The PDK used here is ASAP7 with modified .lib files: the timing, capacitance and power values were changed, while the .lef, .gds and wire RC files are unchanged. All results below are for the modified .lib, and differ from what the original PDK gives.

File: config.mk
export PLATFORM = asap7
export DESIGN_NAME = xf100_exu_alu_arb
export DESIGN_NICKNAME = d
export VERILOG_FILES = /design/src/rtl/xf100_exu_alu_arb.sv
export SDC_FILE = /design/constraint.sdc
export NUM_CORES = 1
export LEC_CHECK = 0
export BC_NLDM_LIB_FILES = /design/modified/asap7sc7p5t_AO_RVT_FF_nldm_211120.lib /design/modified/asap7sc7p5t_INVBUF_RVT_FF_nldm_220122.lib /design/modified/asap7sc7p5t_OA_RVT_FF_nldm_211120.lib /design/modified/asap7sc7p5t_SIMPLE_RVT_FF_nldm_211120.lib /design/modified/asap7sc7p5t_SEQ_RVT_FF_nldm_220123.lib
export BUFFER_PORTS_ARGS = -buffer_cell BUFx4_ASAP7_75t_R
export CORE_MARGIN = 3
export CORE_UTILIZATION = 49
export CORNER = BC
export CTS_BUF_LIST = BUFx8_ASAP7_75t_R
export DETAILED_ROUTE_END_ITERATION = 16
export PLACE_DENSITY = 0.88
export SYNTH_ARGS = -nofsm -noshare
export SYNTH_HDL_FRONTEND = slang
export SYNTH_SLANG_ARGS = --single-unit
File: constraint.sdc
# times in ps, capacitances in fF
create_clock -name clk -period 340 [get_ports clk]
set_clock_uncertainty 10 [all_clocks]
set_input_delay 68 -clock clk [delete_from_list [all_inputs] [get_ports clk]]
set_output_delay 68 -clock clk [all_outputs]
set_load 0.5 [all_outputs]
File: src/rtl/xf100_exu_alu_arb.sv
// Round-robin arbiter feeding the EXU's single ALU from two requesters, with a
// 2-entry writeback FIFO that backpressures both requesters when full.
module xf100_exu_alu_arb #(
  parameter int XLEN    = 32,
  parameter int RFIDX_W = 5,
  parameter int INFO_W  = 16
) (
  input  logic               clk,
  input  logic               rst,

  input  logic               req0_valid,
  output logic               req0_ready,
  input  logic [INFO_W-1:0]  req0_info,
  input  logic [XLEN-1:0]    req0_rs1,
  input  logic [XLEN-1:0]    req0_rs2,
  input  logic               req0_rd_en,
  input  logic [RFIDX_W-1:0] req0_rdidx,

  input  logic               req1_valid,
  output logic               req1_ready,
  input  logic [INFO_W-1:0]  req1_info,
  input  logic [XLEN-1:0]    req1_rs1,
  input  logic [XLEN-1:0]    req1_rs2,
  input  logic               req1_rd_en,
  input  logic [RFIDX_W-1:0] req1_rdidx,

  output logic               alu_i_alu_op,
  output logic [INFO_W-1:0]  alu_i_alu_info,
  output logic [XLEN-1:0]    alu_i_rs1,
  output logic [XLEN-1:0]    alu_i_rs2,
  output logic               alu_i_rs1_en,
  output logic               alu_i_rs2_en,
  output logic               alu_i_rd_en,
  output logic [RFIDX_W-1:0] alu_i_rdidx,

  input  logic               alu_o_wbck_en,
  input  logic [XLEN-1:0]    alu_o_wbck_data,
  input  logic [RFIDX_W-1:0] alu_o_wbck_rdidx,

  output logic               wbck_valid,
  input  logic               wbck_ready,
  output logic [XLEN-1:0]    wbck_data,
  output logic [RFIDX_W-1:0] wbck_rdidx,
  output logic               wbck_src
);

  logic               r_rr_ptr;
  logic               r_wr_ptr;
  logic               r_rd_ptr;
  logic [1:0]         r_count;
  logic [XLEN-1:0]    r_fifo_data  [2];
  logic [RFIDX_W-1:0] r_fifo_rdidx [2];
  logic               r_fifo_src   [2];

  logic w_can_issue;
  logic w_gnt0;
  logic w_gnt1;
  logic w_any_gnt;
  logic w_push;
  logic w_pop;

  // Issue looks only at the registered count, so a pop frees a slot next cycle.
  assign w_can_issue = !rst && (r_count != 2'd2);
  assign w_gnt0      = w_can_issue && req0_valid && (!req1_valid || !r_rr_ptr);
  assign w_gnt1      = w_can_issue && req1_valid && (!req0_valid ||  r_rr_ptr);
  assign w_any_gnt   = w_gnt0 || w_gnt1;

  assign req0_ready  = w_gnt0;
  assign req1_ready  = w_gnt1;

  assign wbck_valid  = !rst && (r_count != 2'd0);
  assign wbck_data   = r_fifo_data[r_rd_ptr];
  assign wbck_rdidx  = r_fifo_rdidx[r_rd_ptr];
  assign wbck_src    = r_fifo_src[r_rd_ptr];

  assign w_push      = w_any_gnt && alu_o_wbck_en;
  assign w_pop       = wbck_valid && wbck_ready;

  always_comb begin
    alu_i_alu_op   = w_any_gnt;
    alu_i_rs1_en   = w_any_gnt;
    alu_i_rs2_en   = w_any_gnt;
    alu_i_alu_info = '0;
    alu_i_rs1      = '0;
    alu_i_rs2      = '0;
    alu_i_rd_en    = 1'b0;
    alu_i_rdidx    = '0;
    if (w_gnt0) begin
      alu_i_alu_info = req0_info;
      alu_i_rs1      = req0_rs1;
      alu_i_rs2      = req0_rs2;
      alu_i_rd_en    = req0_rd_en;
      alu_i_rdidx    = req0_rdidx;
    end else if (w_gnt1) begin
      alu_i_alu_info = req1_info;
      alu_i_rs1      = req1_rs1;
      alu_i_rs2      = req1_rs2;
      alu_i_rd_en    = req1_rd_en;
      alu_i_rdidx    = req1_rdidx;
    end
  end

  always_ff @(posedge clk) begin
    if (rst) begin
      r_rr_ptr <= 1'b0;
      r_wr_ptr <= 1'b0;
      r_rd_ptr <= 1'b0;
      r_count  <= 2'd0;
    end else begin
      // Priority passes to the requester that was not just served.
      if (w_any_gnt) r_rr_ptr <= w_gnt0;
      if (w_push)    r_wr_ptr <= ~r_wr_ptr;
      if (w_pop)     r_rd_ptr <= ~r_rd_ptr;
      if (w_push && !w_pop)      r_count <= r_count + 2'd1;
      else if (!w_push && w_pop) r_count <= r_count - 2'd1;
    end
  end

  always_ff @(posedge clk) begin
    if (w_push) begin
      r_fifo_data[r_wr_ptr]  <= alu_o_wbck_data;
      r_fifo_rdidx[r_wr_ptr] <= alu_o_wbck_rdidx;
      r_fifo_src[r_wr_ptr]   <= w_gnt1;
    end
  end

endmodule

File: asap7_excerpts/config.mk
# From asap7/config.mk (excerpt)
# A value set with ?= is a default, which the design's own settings replace.
export DONT_USE_CELLS          = *x1p*_ASAP7* *xp*_ASAP7*
export DONT_USE_CELLS          += SDF* ICG*
export IO_PLACER_H             ?= M4
export IO_PLACER_V             ?= M5
export MIN_ROUTING_LAYER       ?= M2
export MIN_CLK_ROUTING_LAYER   ?= M4
export MAX_ROUTING_LAYER       ?= M7
File: asap7_excerpts/tech.lef
# From asap7/lef/asap7_tech_1x_201209.lef (excerpt)
LAYER M2
  TYPE ROUTING ;
  DIRECTION HORIZONTAL ;
  WIDTH 0.018 ;
  PITCH 0.045 0.036 ;
END M2
LAYER M3
  TYPE ROUTING ;
  DIRECTION VERTICAL ;
  PITCH 0.036 ;
  WIDTH 0.018 ;
END M3
LAYER M4
  TYPE ROUTING ;
  DIRECTION HORIZONTAL ;
  PITCH 0.048 ;
  WIDTH 0.024 ;
END M4
LAYER M5
  TYPE ROUTING ;
  DIRECTION VERTICAL ;
  PITCH 0.048 ;
  WIDTH 0.024 ;
END M5
LAYER M6
  TYPE ROUTING ;
  DIRECTION HORIZONTAL ;
  PITCH 0.064 ;
  WIDTH 0.032 ;
END M6
LAYER M7
  TYPE ROUTING ;
  DIRECTION VERTICAL ;
  PITCH 0.064 ;
  WIDTH 0.032 ;
  TYPE ROUTING ;
  DIRECTION VERTICAL ;
END M7
# From asap7/lef/asap7sc7p5t_28_R_1x_220121a.lef (excerpt)
SITE asap7sc7p5t
  CLASS CORE ;
  SIZE 0.054 BY 0.270 ;
END asap7sc7p5t
File: asap7_excerpts/setRC.tcl
# From asap7/setRC.tcl (excerpt)
# Resistance in kohm and capacitance in fF, per um of wire. Final timing uses extracted values instead.
set_layer_rc -layer M2 -resistance 4.62311E-02 -capacitance 1.84542E-01
set_layer_rc -layer M3 -resistance 3.63251E-02 -capacitance 1.53955E-01
set_layer_rc -layer M4 -resistance 2.03083E-02 -capacitance 1.89434E-01
set_layer_rc -layer M5 -resistance 1.93005E-02 -capacitance 1.71593E-01
set_layer_rc -layer M6 -resistance 1.18619E-02 -capacitance 1.76146E-01
set_layer_rc -layer M7 -resistance 1.25311E-02 -capacitance 1.47030E-01
set_wire_rc -signal -resistance 3.23151E-02 -capacitance 1.73323E-01
set_wire_rc -clock -resistance 5.13971E-02 -capacitance 1.44549E-01
File: asap7_excerpts/modified/cells.lib
/* modified .lib: these are not the original PDK's values */
/* Excerpt of the modified library that the flow read. It holds, for a selection of cell families,
   the type with the most instances after synthesis of run 1. It also covers part of the worst setup
   path after synthesis of run 1. Some of that path's arcs have their delay table, with only the
   index points near the path's slews and loads. Of an arc's conditions, only those that set its
   delay on the path are kept. The other tables are samples, cut to their first index points. All
   files have the units and conditions of the first. Everything else is left out. */
/* /design/modified/asap7sc7p5t_AO_RVT_FF_nldm_211120.lib (modified) */
library (asap7sc7p5t_AO_RVT_FF_nldm_211120) {
  delay_model : table_lookup;
  capacitive_load_unit (1,ff);
  leakage_power_unit : "1pW";
  time_unit : "1ps";
  voltage_unit : "1V";
  nom_voltage : 0.77;
  lu_table_template (delay_template_7x7_x1) {
    variable_1 : input_net_transition;
    variable_2 : total_output_net_capacitance;
  }
  power_lut_template (power_template_7x7_x1) {
    variable_1 : input_transition_time;
    variable_2 : total_output_net_capacitance;
  }
  cell (AO32x1_ASAP7_75t_R) {
    area : 0.11664;
    leakage_power () {
      value : 51.0611;
    }
    pin (Y) {
      direction : output;
      function : "(A1 * A2 * A3) + (B1 * B2)";
      timing () {
        related_pin : "A1";
        timing_sense : positive_unate;
        timing_type : combinational;
        cell_rise (delay_template_7x7_x1) {
          index_1 ("5, 10");
          index_2 ("0.72, 1.44");
          values ( \
            "9.70933, 11.2589", \
            "10.4933, 12.0394" \
          );
        }
      }
      internal_power () {
        related_pin : "B2";
        when : "(!A1 * !A2 * !A3 * B1)";
        rise_power (power_template_7x7_x1) {
          index_1 ("5, 10, 20");
          index_2 ("0.72, 1.44");
          values ( \
            "0.0767749, 0.079568", \
            "0.0745902, 0.0771879", \
            "0.0724532, 0.0734001" \
          );
        }
      }
    }
    pin (A1) {
      direction : input;
      capacitance : 0.656001;
    }
    pin (A2) {
      direction : input;
      capacitance : 0.55429;
    }
    pin (A3) {
      direction : input;
      capacitance : 0.610589;
    }
    pin (B1) {
      direction : input;
      capacitance : 0.573373;
    }
    pin (B2) {
      direction : input;
      capacitance : 0.522845;
    }
  }
}
/* /design/modified/asap7sc7p5t_INVBUF_RVT_FF_nldm_220122.lib (modified) */
library (asap7sc7p5t_INVBUF_RVT_FF_nldm_211120) {
  lu_table_template (delay_template_7x7_x1) {
    variable_1 : input_net_transition;
    variable_2 : total_output_net_capacitance;
  }
  cell (BUFx2_ASAP7_75t_R) {
    area : 0.0729;
    leakage_power () {
      value : 98.2858;
    }
    pin (Y) {
      direction : output;
      function : "A";
    }
    pin (A) {
      direction : input;
      capacitance : 0.807859;
    }
  }
  cell (BUFx6f_ASAP7_75t_R) {
    area : 0.1458;
    pin (Y) {
      direction : output;
      function : "A";
      timing () {
        related_pin : "A";
        timing_sense : positive_unate;
        timing_type : combinational;
        cell_fall (delay_template_7x7_x1) {
          index_1 ("5, 10");
          index_2 ("5.76, 11.52");
          values ( \
            "12.0966, 14.5907", \
            "13.6355, 16.148" \
          );
        }
      }
    }
    pin (A) {
      direction : input;
      capacitance : 1.86642;
    }
  }
  cell (INVx1_ASAP7_75t_R) {
    area : 0.04374;
    leakage_power () {
      value : 35.5517;
    }
    pin (Y) {
      direction : output;
      function : "!A";
    }
    pin (A) {
      direction : input;
      capacitance : 1.00506;
    }
  }
  cell (INVx5_ASAP7_75t_R) {
    area : 0.10206;
    pin (Y) {
      direction : output;
      function : "!A";
      timing () {
        related_pin : "A";
        timing_sense : negative_unate;
        timing_type : combinational;
        cell_rise (delay_template_7x7_x1) {
          index_1 ("10, 20");
          index_2 ("2.88, 5.76");
          values ( \
            "4.46262, 5.93487", \
            "5.82259, 7.78163" \
          );
        }
      }
    }
    pin (A) {
      direction : input;
      capacitance : 4.74578;
    }
  }
}
/* /design/modified/asap7sc7p5t_OA_RVT_FF_nldm_211120.lib (modified) */
library (asap7sc7p5t_OA_RVT_FF_nldm_211120) {
  lu_table_template (delay_template_7x7_x1) {
    variable_1 : input_net_transition;
    variable_2 : total_output_net_capacitance;
  }
  power_lut_template (power_template_7x7_x1) {
    variable_1 : input_transition_time;
    variable_2 : total_output_net_capacitance;
  }
  cell (OA21x2_ASAP7_75t_R) {
    area : 0.10206;
    leakage_power () {
      value : 93.5305;
    }
    pin (Y) {
      direction : output;
      function : "(A1 * B) + (A2 * B)";
      timing () {
        related_pin : "B";
        timing_sense : positive_unate;
        timing_type : combinational;
        when : "(A1 * !A2)";
        cell_rise (delay_template_7x7_x1) {
          index_1 ("5, 10, 20");
          index_2 ("2.88, 5.76, 11.52, 23.04");
          values ( \
            "9.57347, 11.8066, 15.8644, 23.6952", \
            "10.0409, 12.2742, 16.3352, 24.1663", \
            "10.9534, 13.1885, 17.2494, 25.0738" \
          );
        }
      }
      internal_power () {
        related_pin : "B";
        when : "(!A1 * A2)";
        rise_power (power_template_7x7_x1) {
          index_1 ("5, 10");
          index_2 ("1.44, 2.88, 5.76");
          values ( \
            "0.183513, 0.192006, 0.201469", \
            "0.178526, 0.186455, 0.196422" \
          );
        }
      }
    }
    pin (A1) {
      direction : input;
      capacitance : 0.760579;
    }
    pin (A2) {
      direction : input;
      capacitance : 0.797643;
    }
    pin (B) {
      direction : input;
      capacitance : 0.782675;
    }
  }
}
/* /design/modified/asap7sc7p5t_SIMPLE_RVT_FF_nldm_211120.lib (modified) */
library (asap7sc7p5t_SIMPLE_RVT_FF_nldm_250407) {
  lu_table_template (delay_template_7x7) {
    variable_1 : input_net_transition;
    variable_2 : total_output_net_capacitance;
  }
  cell (AND3x1_ASAP7_75t_R) {
    area : 0.08748;
    cell_leakage_power : 76.0891;
    leakage_power () {
      value : 76.0891;
    }
    pin (Y) {
      direction : output;
      function : "(A * B * C)";
    }
    pin (A) {
      direction : input;
      capacitance : 0.881985;
    }
    pin (B) {
      direction : input;
      capacitance : 0.826803;
    }
    pin (C) {
      direction : input;
      capacitance : 0.871313;
    }
  }
  cell (AND3x4_ASAP7_75t_R) {
    area : 0.20412;
    pin (Y) {
      direction : output;
      function : "(A * B * C)";
      timing () {
        related_pin : "B";
        timing_sense : positive_unate;
        timing_type : combinational;
        cell_rise (delay_template_7x7) {
          index_1 ("5, 10, 20, 40");
          index_2 ("2.88, 5.76");
          values ( \
            "12.5656, 14.3965", \
            "13.2745, 15.1038", \
            "14.5749, 16.3988", \
            "16.5904, 18.4513" \
          );
        }
      }
    }
    pin (A) {
      direction : input;
      capacitance : 1.4651;
    }
    pin (B) {
      direction : input;
      capacitance : 1.40496;
    }
    pin (C) {
      direction : input;
      capacitance : 1.45286;
    }
  }
  cell (NAND2x1_ASAP7_75t_R) {
    area : 0.08748;
    cell_leakage_power : 58.4182;
    leakage_power () {
      value : 58.4182;
    }
    pin (Y) {
      direction : output;
      function : "(!A) + (!B)";
      timing () {
        related_pin : "A";
        timing_sense : negative_unate;
        timing_type : combinational;
        cell_rise (delay_template_7x7) {
          index_1 ("5, 10");
          index_2 ("0.72, 1.44");
          values ( \
            "6.2815, 7.90333", \
            "7.60912, 9.24064" \
          );
        }
      }
    }
    pin (A) {
      direction : input;
      capacitance : 1.18688;
    }
    pin (B) {
      direction : input;
      capacitance : 1.1886;
    }
  }
  cell (NOR2x1_ASAP7_75t_R) {
    area : 0.08748;
    cell_leakage_power : 38.992;
    leakage_power () {
      value : 38.992;
    }
    pin (Y) {
      direction : output;
      function : "(!A * !B)";
      timing () {
        related_pin : "A";
        timing_sense : negative_unate;
        timing_type : combinational;
        cell_rise (delay_template_7x7) {
          index_1 ("5, 10");
          index_2 ("0.72, 1.44");
          values ( \
            "5.56019, 7.10824", \
            "6.55892, 8.15638" \
          );
        }
      }
    }
    pin (A) {
      direction : input;
      capacitance : 1.34001;
    }
    pin (B) {
      direction : input;
      capacitance : 1.35815;
    }
  }
  cell (OR2x2_ASAP7_75t_R) {
    area : 0.08748;
    pin (Y) {
      direction : output;
      function : "(A) + (B)";
      timing () {
        related_pin : "B";
        timing_sense : positive_unate;
        timing_type : combinational;
        cell_rise (delay_template_7x7) {
          index_1 ("10, 20, 40");
          index_2 ("1.44, 2.88");
          values ( \
            "12.6361, 14.6064", \
            "14.9682, 16.9362", \
            "18.2139, 20.235" \
          );
        }
      }
    }
    pin (A) {
      direction : input;
      capacitance : 0.694684;
    }
    pin (B) {
      direction : input;
      capacitance : 0.692171;
    }
  }
  cell (OR3x1_ASAP7_75t_R) {
    area : 0.08748;
    cell_leakage_power : 48.0524;
    leakage_power () {
      value : 48.0524;
    }
    pin (Y) {
      direction : output;
      function : "(A) + (B) + (C)";
    }
    pin (A) {
      direction : input;
      capacitance : 0.790971;
    }
    pin (B) {
      direction : input;
      capacitance : 0.741956;
    }
    pin (C) {
      direction : input;
      capacitance : 0.781984;
    }
  }
}
/* /design/modified/asap7sc7p5t_SEQ_RVT_FF_nldm_220123.lib (modified) */
library (asap7sc7p5t_SEQ_RVT_FF_nldm_220123) {
  lu_table_template (delay_template_7x7) {
    variable_1 : input_net_transition;
    variable_2 : total_output_net_capacitance;
  }
  power_lut_template (passive_power_template_7x1) {
    variable_1 : input_transition_time;
  }
  cell (DFFHQNx1_ASAP7_75t_R) {
    area : 0.2916;
    leakage_power () {
      value : 183.852;
    }
    pin (QN) {
      direction : output;
      function : "IQN";
      timing () {
        related_pin : "CLK";
        timing_sense : non_unate;
        timing_type : rising_edge;
        cell_rise (delay_template_7x7) {
          index_1 ("5, 10, 20");
          index_2 ("0.72, 1.44, 2.88");
          values ( \
            "21.2656, 23.3643, 26.7957", \
            "22.2565, 24.3302, 27.7655", \
            "23.8718, 25.9718, 29.4025" \
          );
        }
      }
    }
    pin (CLK) {
      direction : input;
      capacitance : 0.51157;
      internal_power () {
        when : "(!D * !QN)";
        fall_power (passive_power_template_7x1) {
          index_1 ("5, 10");
          values ( \
            "0.401466, 0.398225" \
          );
        }
      }
    }
    pin (D) {
      direction : input;
      capacitance : 0.608923;
    }
    ff (IQN,IQNN) {
      clocked_on : "CLK";
      next_state : "!D";
    }
  }
}
Results with the modified .lib:
# After elaboration in Yosys (flattened, before gate mapping)
# Memory sizes are Yosys's and may differ from the RTL's. A register that Yosys moved wholly into a read port is not among the register bits.
# Index checks and enable logic that the tools add are counted.
# op_classes
n_addsub	2
n_eq_ne	1
n_mux	20
bitwise	2
n_reduce_logical	21
# ops
cell	n
32-bit 2-to-1 mux	4
16-bit 2-to-1 mux	2
1-bit logical AND	10
1-bit 2-to-1 mux	10
5-bit 2-to-1 mux	2
1-bit zero test	6
2-bit 2-to-1 mux	2
2-bit nonzero test	2
1-bit logical OR	3
2-bit by 1-bit adder with 2-bit output, second input constant	1
2-bit inequality test, second input constant	1
1-bit NOT	2
2-bit by 1-bit subtractor with 2-bit output, second input constant	1
# word_totals
ff_bits	5
mem_bits_rw	76
inputBits	215
out_inout_bits	130
wordCells	53
n_memories	3
# mem_list
name	words	word_bits	rd	rd_ports_with_merged_regs	wr	line	text
r_fifo_data	2	32	1	1	1	51	logic [XLEN-1:0] r_fifo_data [2];
r_fifo_rdidx	2	5	1	1	1	52	logic [RFIDX_W-1:0] r_fifo_rdidx [2];
r_fifo_src	2	1	1	1	1	53	logic r_fifo_src [2];

# Depth between registers and ports, before layout
# Gate-level depths: netlist of run 1.
# depth
depth_word	10
depth_mapped	7
mapped_depth_nobuf	5

# Least setup slack after synthesis of run 1
# No wires, ideal clock.
# synth_timing
path_kind	input port to output port
from	input rst
to	output alu_i_rs1_en
arrival_time_ps	158.9
setup_slack_ps	103.1
path_stages	7
path_buffers	3
cell_sequence	BUFx6f INVx5 OA21x2 AND3x4 BUFx12f OR2x2 BUFx2
# synth_between
elab_chain_len	5
word_cells_on_any_way	7
cone_classes	reduce/logical (7)
# synth_rtl
element	line	text
start: declaration	9	input logic rst,
1-bit zero test *	63	assign w_can_issue = !rst && (r_count != 2'd2);
1-bit logical AND *	63	
1-bit logical AND, on equally long branches (2 in series)	64, 65	
1-bit logical OR *	66	assign w_any_gnt = w_gnt0 || w_gnt1;
end: declaration	31	output logic alu_i_rs1_en,
# Mark *: on every way between the ends. The rest lies on a longest branch, timed or not.

# Final worst setup path of run 1
# layout_timing
from	input rst
to	output alu_i_rs2_en
# layout_between
elab_chain_len	5
word_cells_on_any_way	7
cone_classes	reduce/logical (7)
# layout_rtl
element	line	text
1-bit zero test *	63	
1-bit logical AND *	63	
1-bit logical AND, on equally long branches (2 in series)	64, 65	
1-bit logical OR *	66	
end: declaration	32	output logic alu_i_rs2_en,
# Marked as above.

# Cells and area after synthesis of run 1, for the excerpt's cell types
# synth_cells_by_type
cell	n	area_um2
OA21x2	83	8.471
DFFHQNx1	82	23.911
AO32x1	80	9.331
INVx1	78	3.412
BUFx2	46	3.353
NAND2x1	43	3.762
AND3x1	40	3.499
OR3x1	38	3.324
BUFx6f	2	0.292
AND3x4	1	0.204
INVx5	1	0.102
NOR2x1	1	0.087
OR2x2	1	0.087
other types (14)	75	9.083
total	571	68.920

# Slew, load and delay along the worst setup path after synthesis of run 1
# No wires, ideal clock.
# synth_launch
path_kind	input port to output port
port_arrival_ps	68.0
# synth_arcs
cell	pins	edge_in_out	input_slew_ps	output_load_fF	arc_delay_ps
BUFx6f	A -> Y	fall -> fall	0.0	11.15	12.9
INVx5	A -> Y	fall -> rise	11.7	4.79	5.7
OA21x2	B -> Y	rise -> rise	6.8	6.63	12.6
AND3x4	B -> Y	rise -> rise	12.1	3.64	14.0
BUFx12f	A -> Y	rise -> rise	7.2	33.47	18.3
OR2x2	B -> Y	rise -> rise	21.2	2.12	16.1
BUFx2	A -> Y	rise -> rise	8.4	0.50	11.3
# synth_capture
arrival_time_ps	158.9
required_time_ps	262.0
setup_slack_ps	103.1

Results with the modified .lib:
==> flow_metrics.py, run 1 <==
metrics = {
    "layout": {
        "drive_above_1_share": 0.530,
        "nFillCells": 717,
        "layout.nets": 1083,
        "diodes": 0,
        "stdcell_count": 959,
        "final_common_cell": "BUFx4",
        "layout_common_cells": "344 x BUFx4, 83 x OA21x2, 82 x DFFHQNx1, 80 x INVx1, 80 x AO32x1",
        "final_area_um2": 103,
        "area_delta_synth_final_pct": 49.0,
        "multi_input_area_um2": 34.5,
        "fin_util": 0.748,
        "regArea_um2": 23.9,
    },
    "drt": {
        "drt-total-wl_um": 3180,
        "vias_per_cell": 7.47,
        "m4WireLength_um": 767,
        "dr_total_vias": 7168,
        "route.detailed.drc": 0,
        "drtPass1Iterations": 7,
        "drtIter0Drc": 233,
        "routedWlPerCell_um": 3.31,
        "ant_nets": 0,
        "wl_m2_um": 794,
        "routed-wl-m3_um": 1150,
        "dr.max_layer_used": "M5",
    },
    "power": {
        "p_int_mw": 0.665,
        "p_total_mw": 1.06,
        "p_sw_mw": 0.397,
        "power.density_nw_per_um2": 10300,
        "switching_share": 0.374,
        "seq_power_share": 0.323,
        "ir_drop_v": 0.00416,
        "clock_power_share": 0.244,
        "leakagePower_nw": 65.9,
        "pwr-share-comb": 0.433,
    },
    "global_route": {
        "grt_pass1_vias": 6815,
        "grt-ovfl-total": 0,
        "grt_pass1_wl_um": 4380,
        "track_usage": 0.114,
        "grt_max_degree": 92,
    },
    "floorplanning": {
        "die_x_um": 17.9,
        "die-height_um": 17.9,
        "ioPinCount": 345,
        "core_um2": 137,
        "num_rows": 43,
        "initial_core_util": 0.502,
        "die-area_um2": 319,
    },
    "clock_network": {
        "cts.sinks": 82,
        "hold_buffers": 0,
        "cts_made_buffers": 9,
        "clock_latency_ps": 39,
        "cts.path.max_buffers": 2,
        "cts-root-buf": "BUFx8",
        "ctsHtreeMaxLevel": 3,
        "cts.clk_slew.worst_paths_ps": 12,
        "cts_resized": 0,
        "cts_setup_buffers": 0,
        "tritoncts": "done",
    },
    "synth": {
        "yosysWarnings": 1,
        "yosysSeqAreaShare": 0.347,
        "synth.area.top_cells": "DFFHQNx1 35%, AO32x1 14%, OA21x2 12%, NAND2x1 5.5%, AND3x1 5.1%",
        "syn_area_um2": 68.9,
        "ys_types": 27,
        "synth_top_area_cell": "DFFHQNx1",
        "synth_top_cell_area_share": 0.347,
        "synth-seq-cells": 82,
        "netlist_instances": 571,
        "avgSynthCellArea_um2": 0.121,
        "syn_nets": 786,
    },
    "timing": {
        "max_freq_mhz": 3430,
        "relSlewSlack": 0.271,
        "whs_ps": 17.7,
        "setup_tns_ps": 0,
        "setup_slack_ps": 48.3,
        "rsz0062_at_grt": "no",
        "finalMaxSlewViolations": 0,
        "fin_crit_ps": 292,
        "final.period_utilization": 0.858,
        "setup_viol": 0,
        "tightest_slew_ps": 233,
        "hold_violations": 0,
    },
    "worst_setup_path": {
        "path_class": "in -> out",
        "start_kind": "primary input",
        "crit_fanout": 91,
        "crit_arrival_ps": 214,
        "reg2reg_depth": 4,
        "end_kind": "primary output",
        "required_ps": 262,
    },
    "placement": {
        "post-place-cells": 943,
        "portBuffers": 344,
        "gp_congestion": 0.652,
        "pre_cts_ws_ps": 56.0,
        "placed_cell_area_um2": 100,
        "dp.final_hpwl_um": 2630,
    },
    "run": {
        "cap_violations": 0,
    },
    "run_status": {
        "status": "completed",
    },
    "worst_hold_path": {
        "hold_class": "reg -> reg",
        "holdPathStages": 2,
    },
}
-- layout make-up --
class / instances / share of cell area
repair buffers: 351 / 0.349
multi-input cells: 343 / 0.336
flip-flops and latches: 82 / 0.233
inverters: 81 / 0.0354
well taps: 86 / 0.0244
clock buffers: 12 / 0.0204
clock inverters: 4 / 0.00227
-- power groups by stage --
stage               Clock [mW]  Sequential (mW)  Combinational [mW]
floorplan                    0            0.344               0.274
global placement             0            0.347               0.453
detailed placement           0            0.349               0.459
CTS                      0.262            0.343               0.463
global route             0.273            0.348               0.483
finish                   0.259            0.343               0.460
-- routing by layer --
metal,track usage,vias up
M1,-,2639
M2,0.178,3550
M3,0.174,764
M4,0.133,215
M5,0.0982,0
M6,0,0
M7,0,-
-- cells by family after synthesis --
kind of cell / count (synthesis) / share of synthesized area
buffers and inverters: 146 / 0.153
and+or+nand+nor: 127 / 0.164
DFF: 82 / 0.347
AOI/OAI and AO/OA: 216 / 0.337
-- cells in the mapped netlist (all sizes together) --
library cell / count
AND2: 1
AND3: 41
AO21: 38
AO211: 1
AO32: 86
AOI21: 3
AOI211: 2
BUF: 65
DFFHQN: 82
INV: 81
NAND2: 43
NOR2: 1
OA21: 83
OA211: 1
OAI21: 2
OR2: 1
OR3: 38
OR4: 2
-- worst max-delay path, stage by stage --
cell,delay (ps)
BUFx4,22
INVx5,7
OA21x2,19
AND3x4,40
OR2x2,24
BUFx4,17
-- sequential cells by signal, summed over array words and instances, names as in the netlist, named ones only --
name / count
r_rd_ptr: 1
r_wr_ptr: 1
r_fifo_src: 2
r_rr_ptr: 1
r_count: 2
r_fifo_rdidx: 10
r_fifo_data: 64
-- final timing paths --
kind	from	end	slack (ps)
worst max-delay path	rst	alu_i_rs2_en	48
worst min-delay path	r_fifo_src[0]$_DFFE_PP_	r_fifo_src[0]$_DFFE_PP_	18
worst min register to register	r_fifo_src[0]$_DFFE_PP_	r_fifo_src[0]$_DFFE_PP_	18
worst max register to register	r_count[0]$_SDFFE_PP0P_	r_fifo_data[1][13]$_DFFE_PP_	156
Power figures use the tool's default switching activity.
==> run 2, diff against run 1 <==
==> constraint.sdc (replaced) <==
# times in ps, capacitances in fF
create_clock -name clk -period 340 [get_ports clk]
set_clock_uncertainty 10 [all_clocks]
set_input_delay 0 -clock clk [delete_from_list [all_inputs] [get_ports clk]]
set_output_delay 0 -clock clk [all_outputs]
set_load 0.5 [all_outputs]
Results with the modified .lib:
==> flow_metrics.py, run 2 (synthesized netlist as in run 1, its figures left out) <==
metrics = {
    "floorplanning": {
        "ioPinCount": 345,
        "die_x_um": 17.9,
        "die-area_um2": 319,
        "core_um2": 137,
        "die-height_um": 17.9,
        "num_rows": 43,
        "initial_core_util": 0.502,
    },
    "drt": {
        "routed-wl-m3_um": 1300,
        "m4WireLength_um": 775,
        "drtIter0Drc": 344,
        "drtPass1Iterations": 4,
        "vias_per_cell": 7.22,
        "drt-total-wl_um": 3370,
        "route.detailed.drc": 0,
        "routedWlPerCell_um": 3.11,
        "wl_m2_um": 851,
        "ant_nets": 0,
        "dr_total_vias": 7823,
    },
    "timing": {
        "finalMaxSlewViolations": 0,
        "rsz0062_at_grt": "no",
        "fin_crit_ps": 245,
        "max_freq_mhz": 4090,
        "tightest_slew_ps": 142,
        "hold_violations": 0,
        "setup_viol": 0,
        "relSlewSlack": 0.555,
        "setup_tns_ps": 0,
        "final.period_utilization": 0.720,
        "setup_slack_ps": 95.3,
    },
    "worst_hold_path": {
        "hold_class": "in -> reg",
    },
    "layout": {
        "layout_common_cells": "344 x BUFx4, 127 x BUFx2, 83 x OA21x2, 82 x DFFHQNx1, 81 x INVx1",
        "final_common_cell": "BUFx4",
        "drive_above_1_share": 0.588,
        "reg_top3": "r_fifo_data x64, r_fifo_rdidx x10",
        "area_delta_synth_final_pct": 61.6,
        "top_register": "r_fifo_data",
        "nFillCells": 612,
        "diodes": 0,
        "fin_util": 0.811,
        "largest_reg_flops": 64,
        "stdcell_count": 1083,
        "layout.nets": 1207,
    },
    "clock_network": {
        "cts_resized": 0,
        "cts.sinks": 82,
        "cts.path.max_buffers": 2,
        "clock_latency_ps": 39,
        "ctsHtreeMaxLevel": 3,
        "tritoncts": "done",
        "cts.clk_slew.worst_paths_ps": 12,
        "cts_made_buffers": 9,
        "cts-root-buf": "BUFx8",
    },
    "placement": {
        "portBuffers": 344,
        "post-place-cells": 940,
        "dp.final_hpwl_um": 2660,
        "pre_cts_ws_ps": 142,
        "gp_congestion": 0.673,
    },
    "worst_setup_path": {
        "path_buf_inv": 2,
        "worstPathCellList": "INVx2 -> OA21x2 -> AND3x4 -> OR2x2 -> BUFx4",
        "crit_path_top_delay_cell": "AND3x4",
        "path_class": "reg -> out",
        "cp_slowest_stage_delay_ps": 45,
        "crit_fanout": 91,
        "end_kind": "primary output",
        "crit_arrival_ps": 235,
        "start_kind": "flip-flop",
        "crit_family": "simple AND/OR/NAND/NOR gates",
        "required_ps": 330,
    },
    "power": {
        "clock_power_share": 0.226,
        "p_sw_mw": 0.416,
        "seq_power_share": 0.323,
        "p_int_mw": 0.663,
        "leakagePower_nw": 72.3,
        "switching_share": 0.385,
        "p_total_mw": 1.08,
        "pwr-share-comb": 0.451,
        "ir_drop_v": 0.00411,
        "power.density_nw_per_um2": 9690,
    },
    "global_route": {
        "grt_pass1_vias": 7445,
        "grt_max_degree": 92,
        "grt-ovfl-total": 0,
        "track_usage": 0.121,
        "grt_pass1_wl_um": 4670,
    },
    "run_status": {
        "status": "completed",
    },
    "run": {
        "cap_violations": 0,
    },
}
[run 2: what timing repair did]
| action | CTS | global route |
|---|---|---|
| endpoints found under the hold margin | 81 | 0 |
| hold buffers | 127 | 0 |
| setup buffers | 0 | 0 |
[run 2: power by group through the flow]
stage / clock network [mW] / registers (mW) / logic (mW)
CTS: 0.244 / 0.348 / 0.486
global placement: 0 / 0.351 / 0.449
floorplan: 0 / 0.344 / 0.274
detailed placement: 0 / 0.353 / 0.455
finish: 0.244 / 0.348 / 0.487
global route: 0.256 / 0.353 / 0.509
[run 2: per-layer routing]
layer,global-route usage,part of all wire
M2,0.186,0.25
M4,0.134,0.23
M6,0,0.00030
M7,0,0
M5,0.0967,0.13
M3,0.198,0.39
[run 2: per-stage QoR]
| stage | cell area, µm² | hold slack [ps] |
|---|---|---|
| after floorplan | 68.9 | -3.44 |
| after global placement | 100 | 8.86 |
| after detailed placement | 100 | 9.27 |
| after CTS | 111 | 0.288 |
| after global routing | 111 | 0.512 |
| final | 111 | 0.928 |
[run 2: worst paths after layout]
check / startpoint / end / slack, ps / cells past startpoint
min: alu_o_wbck_data[10] / r_fifo_data[1][10]$_DFFE_PP_ / 0.9 / 5
min reg2reg: r_fifo_src[0]$_DFFE_PP_ / r_fifo_src[0]$_DFFE_PP_ / 17 / 2
max: r_count[0]$_SDFFE_PP0P_ / alu_i_rs1_en / 95 / 5
max reg2reg: r_count[0]$_SDFFE_PP0P_ / r_fifo_data[1][18]$_DFFE_PP_ / 143 / 4
[run 2: layout make-up]
class | count | area (µm²) | area share
Clock buffer | 10 | 1.75 | 0.0157
Sequential cell | 82 | 23.9 | 0.215
Multi-Input combinational cell | 343 | 34.5 | 0.309
Clock inverter | 6 | 0.335 | 0.00301
Tap cell | 86 | 2.51 | 0.0225
Inverter | 81 | 3.63 | 0.0326
Timing Repair Buffer | 475 | 44.8 | 0.402
[run 2: worst min-delay path, delay by kind of cell]
kind,cells,cell delay [ps]
buf+inv,3,36
compound gates,1,6
simple gates,1,9
==> run 3, diff against run 2 <==
ABC_AREA = 1   (was unset)
CORE_UTILIZATION = 45   (was 49)
PLACE_DENSITY = 0.83   (was 0.88)
clock period = 250 ps   (was 340 ps; I/O delays follow)
Results with the modified .lib:
==> flow_metrics.py, run 3 <==
metrics = {
    "power": {
        "ir_drop_v": 0.00801,
        "power.density_nw_per_um2": 15600,
        "leakagePower_nw": 71.9,
    },
    "synth": {
        "ys_types": 22,
        "synth.most_common_cell": "AO21x1",
        "avgSynthCellArea_um2": 0.121,
        "synth-main-ff-cell": "DFFHQNx1",
        "syn_area_um2": 64.4,
        "yosysSeqAreaShare": 0.371,
        "syn_nets": 749,
        "synth.area.top_cells": "DFFHQNx1 37%, AO32x1 16%, AO21x1 15%, NOR2x1 11%, AND3x1 5.3%",
        "synth_top_cell_area_share": 0.371,
        "yosysWarnings": 1,
        "ys_top_cells_by_count": "114 x AO21x1, 86 x AO32x1, 82 x DFFHQNx1",
        "async_flop_share": 0,
        "synth_top_area_cell": "DFFHQNx1",
        "synth-seq-cells": 82,
        "netlist_instances": 534,
    },
    "clock_network": {
        "cts_resized": 0,
        "clock_latency_ps": 38,
        "cts.sinks": 82,
        "tritoncts": "done",
        "cts.clk_slew.worst_paths_ps": 12,
        "cts.path.max_buffers": 2,
        "ctsHtreeMaxLevel": 3,
        "cts_made_buffers": 9,
        "cts-root-buf": "BUFx8",
    },
    "layout": {
        "final_area_um2": 112,
        "reg_top3": "r_fifo_data x64, r_fifo_rdidx x10",
        "regArea_um2": 23.9,
        "fin_util": 0.808,
        "final_common_cell": "BUFx4",
        "layout.nets": 1222,
        "largest_reg_flops": 64,
        "multi_input_area_um2": 33.2,
        "nFillCells": 596,
        "diodes": 0,
        "layout_common_cells": "344 x BUFx4, 169 x BUFx2, 114 x AO21x1, 86 x AO32x1, 82 x DFFHQNx1",
        "drive_above_1_share": 0.537,
        "area_delta_synth_final_pct": 73.8,
        "top_register": "r_fifo_data",
    },
    "worst_setup_path": {
        "r2r_end": "r_fifo_data[1][16]$_DFFE_PP_",
        "r2r_slack_ps": 50,
        "reg2reg_depth": 7,
        "path_class": "reg -> out",
        "crit_arrival_ps": 213,
        "r2r_start": "r_count[0]$_SDFFE_PP0P_",
        "crit_fanout": 87,
        "setup.worst_path.start": "r_count[0]$_SDFFE_PP0P_",
        "end_kind": "primary output",
        "start_kind": "flip-flop",
        "required_ps": 240,
        "cp-endpoint": "alu_i_rs1[24]",
    },
    "floorplanning": {
        "num_rows": 43,
        "die-height_um": 18.0,
        "initial_core_util": 0.465,
        "die-area_um2": 323,
        "ioPinCount": 345,
        "die_x_um": 18.0,
        "core_um2": 139,
    },
    "timing": {
        "relSlewSlack": 0.490,
        "tightest_slew_ps": 163,
        "setup_tns_ps": 0,
        "max_freq_mhz": 4480,
        "fin_crit_ps": 223,
        "final.period_utilization": 0.894,
        "finalMaxSlewViolations": 0,
        "hold_violations": 0,
        "setup_viol": 0,
        "rsz0062_at_grt": "no",
    },
    "drt": {
        "dr_total_vias": 7675,
        "routed-wl-m3_um": 1290,
        "drt-total-wl_um": 3410,
        "ant_nets": 0,
        "drtIter0Drc": 267,
        "drtPass1Iterations": 4,
        "wl_m2_um": 860,
        "routedWlPerCell_um": 3.11,
        "vias_per_cell": 7.00,
        "route.detailed.drc": 0,
        "m4WireLength_um": 733,
    },
    "global_route": {
        "grt_pass1_wl_um": 4720,
        "grt_pass1_vias": 7613,
        "grt-ovfl-total": 0,
        "grt_max_degree": 90,
        "track_usage": 0.123,
    },
    "placement": {
        "placed_cell_area_um2": 97.8,
        "gp_congestion": 0.681,
        "dp.final_hpwl_um": 2690,
        "portBuffers": 344,
    },
    "worst_hold_path": {
        "hold_class": "in -> reg",
    },
    "run": {
        "cap_violations": 0,
    },
    "run_status": {
        "status": "completed",
    },
}
[run 3: cell count changes in the layout (fill, tap and decap cells not counted), moves of 2 or more]
cell	delta
OA21x2	-82
AO21x1	+76
INVx1	-29
NAND2x1	-41
NOR2x1	+77
INVx3	+2
AOI21x1	+5
BUFx2	+42
OR3x1	-38
AO32x1	+6
AO32x2	-6
OAI21x1	+4
XOR2x2	+2
[run 3: where the power goes]
part	leakage [nW]	switching [mW]	internal, mW
registers	15.3	0.142	0.438
clock network	1.69	0.176	0.128
logic	54.9	0.395	0.469
total	71.9	0.713	1.04
[run 3: layer usage]
layer / GRT usage / up-vias
M1: - / 2869
M2: 0.183 / 3845
M4: 0.127 / 219
M6: 0.000932 / 2
M5: 0.112 / 16
M7: 0 / -
M3: 0.200 / 724
[run 3: through the flow]
| stage | hold WS, ps | worst slack, ps | std cells | total power, mW |
|---|---|---|---|---|
| after global placement | 7.68 | 81.3 | 913 | 1.29 |
| after global routing | 0.939 | 28.0 | 1096 | 1.81 |
| after detailed placement | 7.79 | 79.1 | 913 | 1.31 |
| after CTS | 0.983 | 38.1 | 1096 | 1.74 |
| after floorplan | -8.58 | 110 | 534 | 0.969 |
| final | 0.449 | 26.6 | 1096 | 1.75 |
[run 3: cell families after synthesis]
logic type,share of synthesized area
and+or+nand+nor,0.168
xor gates and xnor gates,0.00498
DFF,0.371
buffers and inverters,0.114
AOI/OAI and AO/OA,0.342
[run 3: how the worst min path moves through the flow]
stage                        startpoint                           end  slack [ps]  cells after the start
floorplan                           rst       r_count[1]$_SDFFE_PP0P_          -9                      3
global placement     alu_o_wbck_data[5]   r_fifo_data[1][5]$_DFFE_PP_           8                      2
detailed placement  alu_o_wbck_data[10]  r_fifo_data[1][10]$_DFFE_PP_           8                      2
CTS                          req1_valid         r_rr_ptr$_SDFFE_PP0P_           1                      6
global route                 req1_valid         r_rr_ptr$_SDFFE_PP0P_         0.9                      6
finish                       req1_valid         r_rr_ptr$_SDFFE_PP0P_         0.4                      6
[run 3: cell type report]
type                       count  share of cell area
multi-input combinational    341               0.296
tap                           86              0.0224
inverter                      54              0.0221
clock buffer                   9              0.0141
sequential                    82               0.213
clock inverter                 5             0.00234
timing repair buffer         519               0.429
[run 3: worst max-delay path, cell delays in order, from the launching register on]
cell	delay (ps)
DFFHQNx1	34
INVx2	9
OAI21x1	11
INVx3	7
BUFx3	37
AO32x1	25
BUFx4	17
[run 3: repair_timing]
item                                    CTS  global route
endpoints found under the hold margin    81             0
hold buffers                            169             0
endpoints found under the setup margin    0             0
setup buffers                             0             0
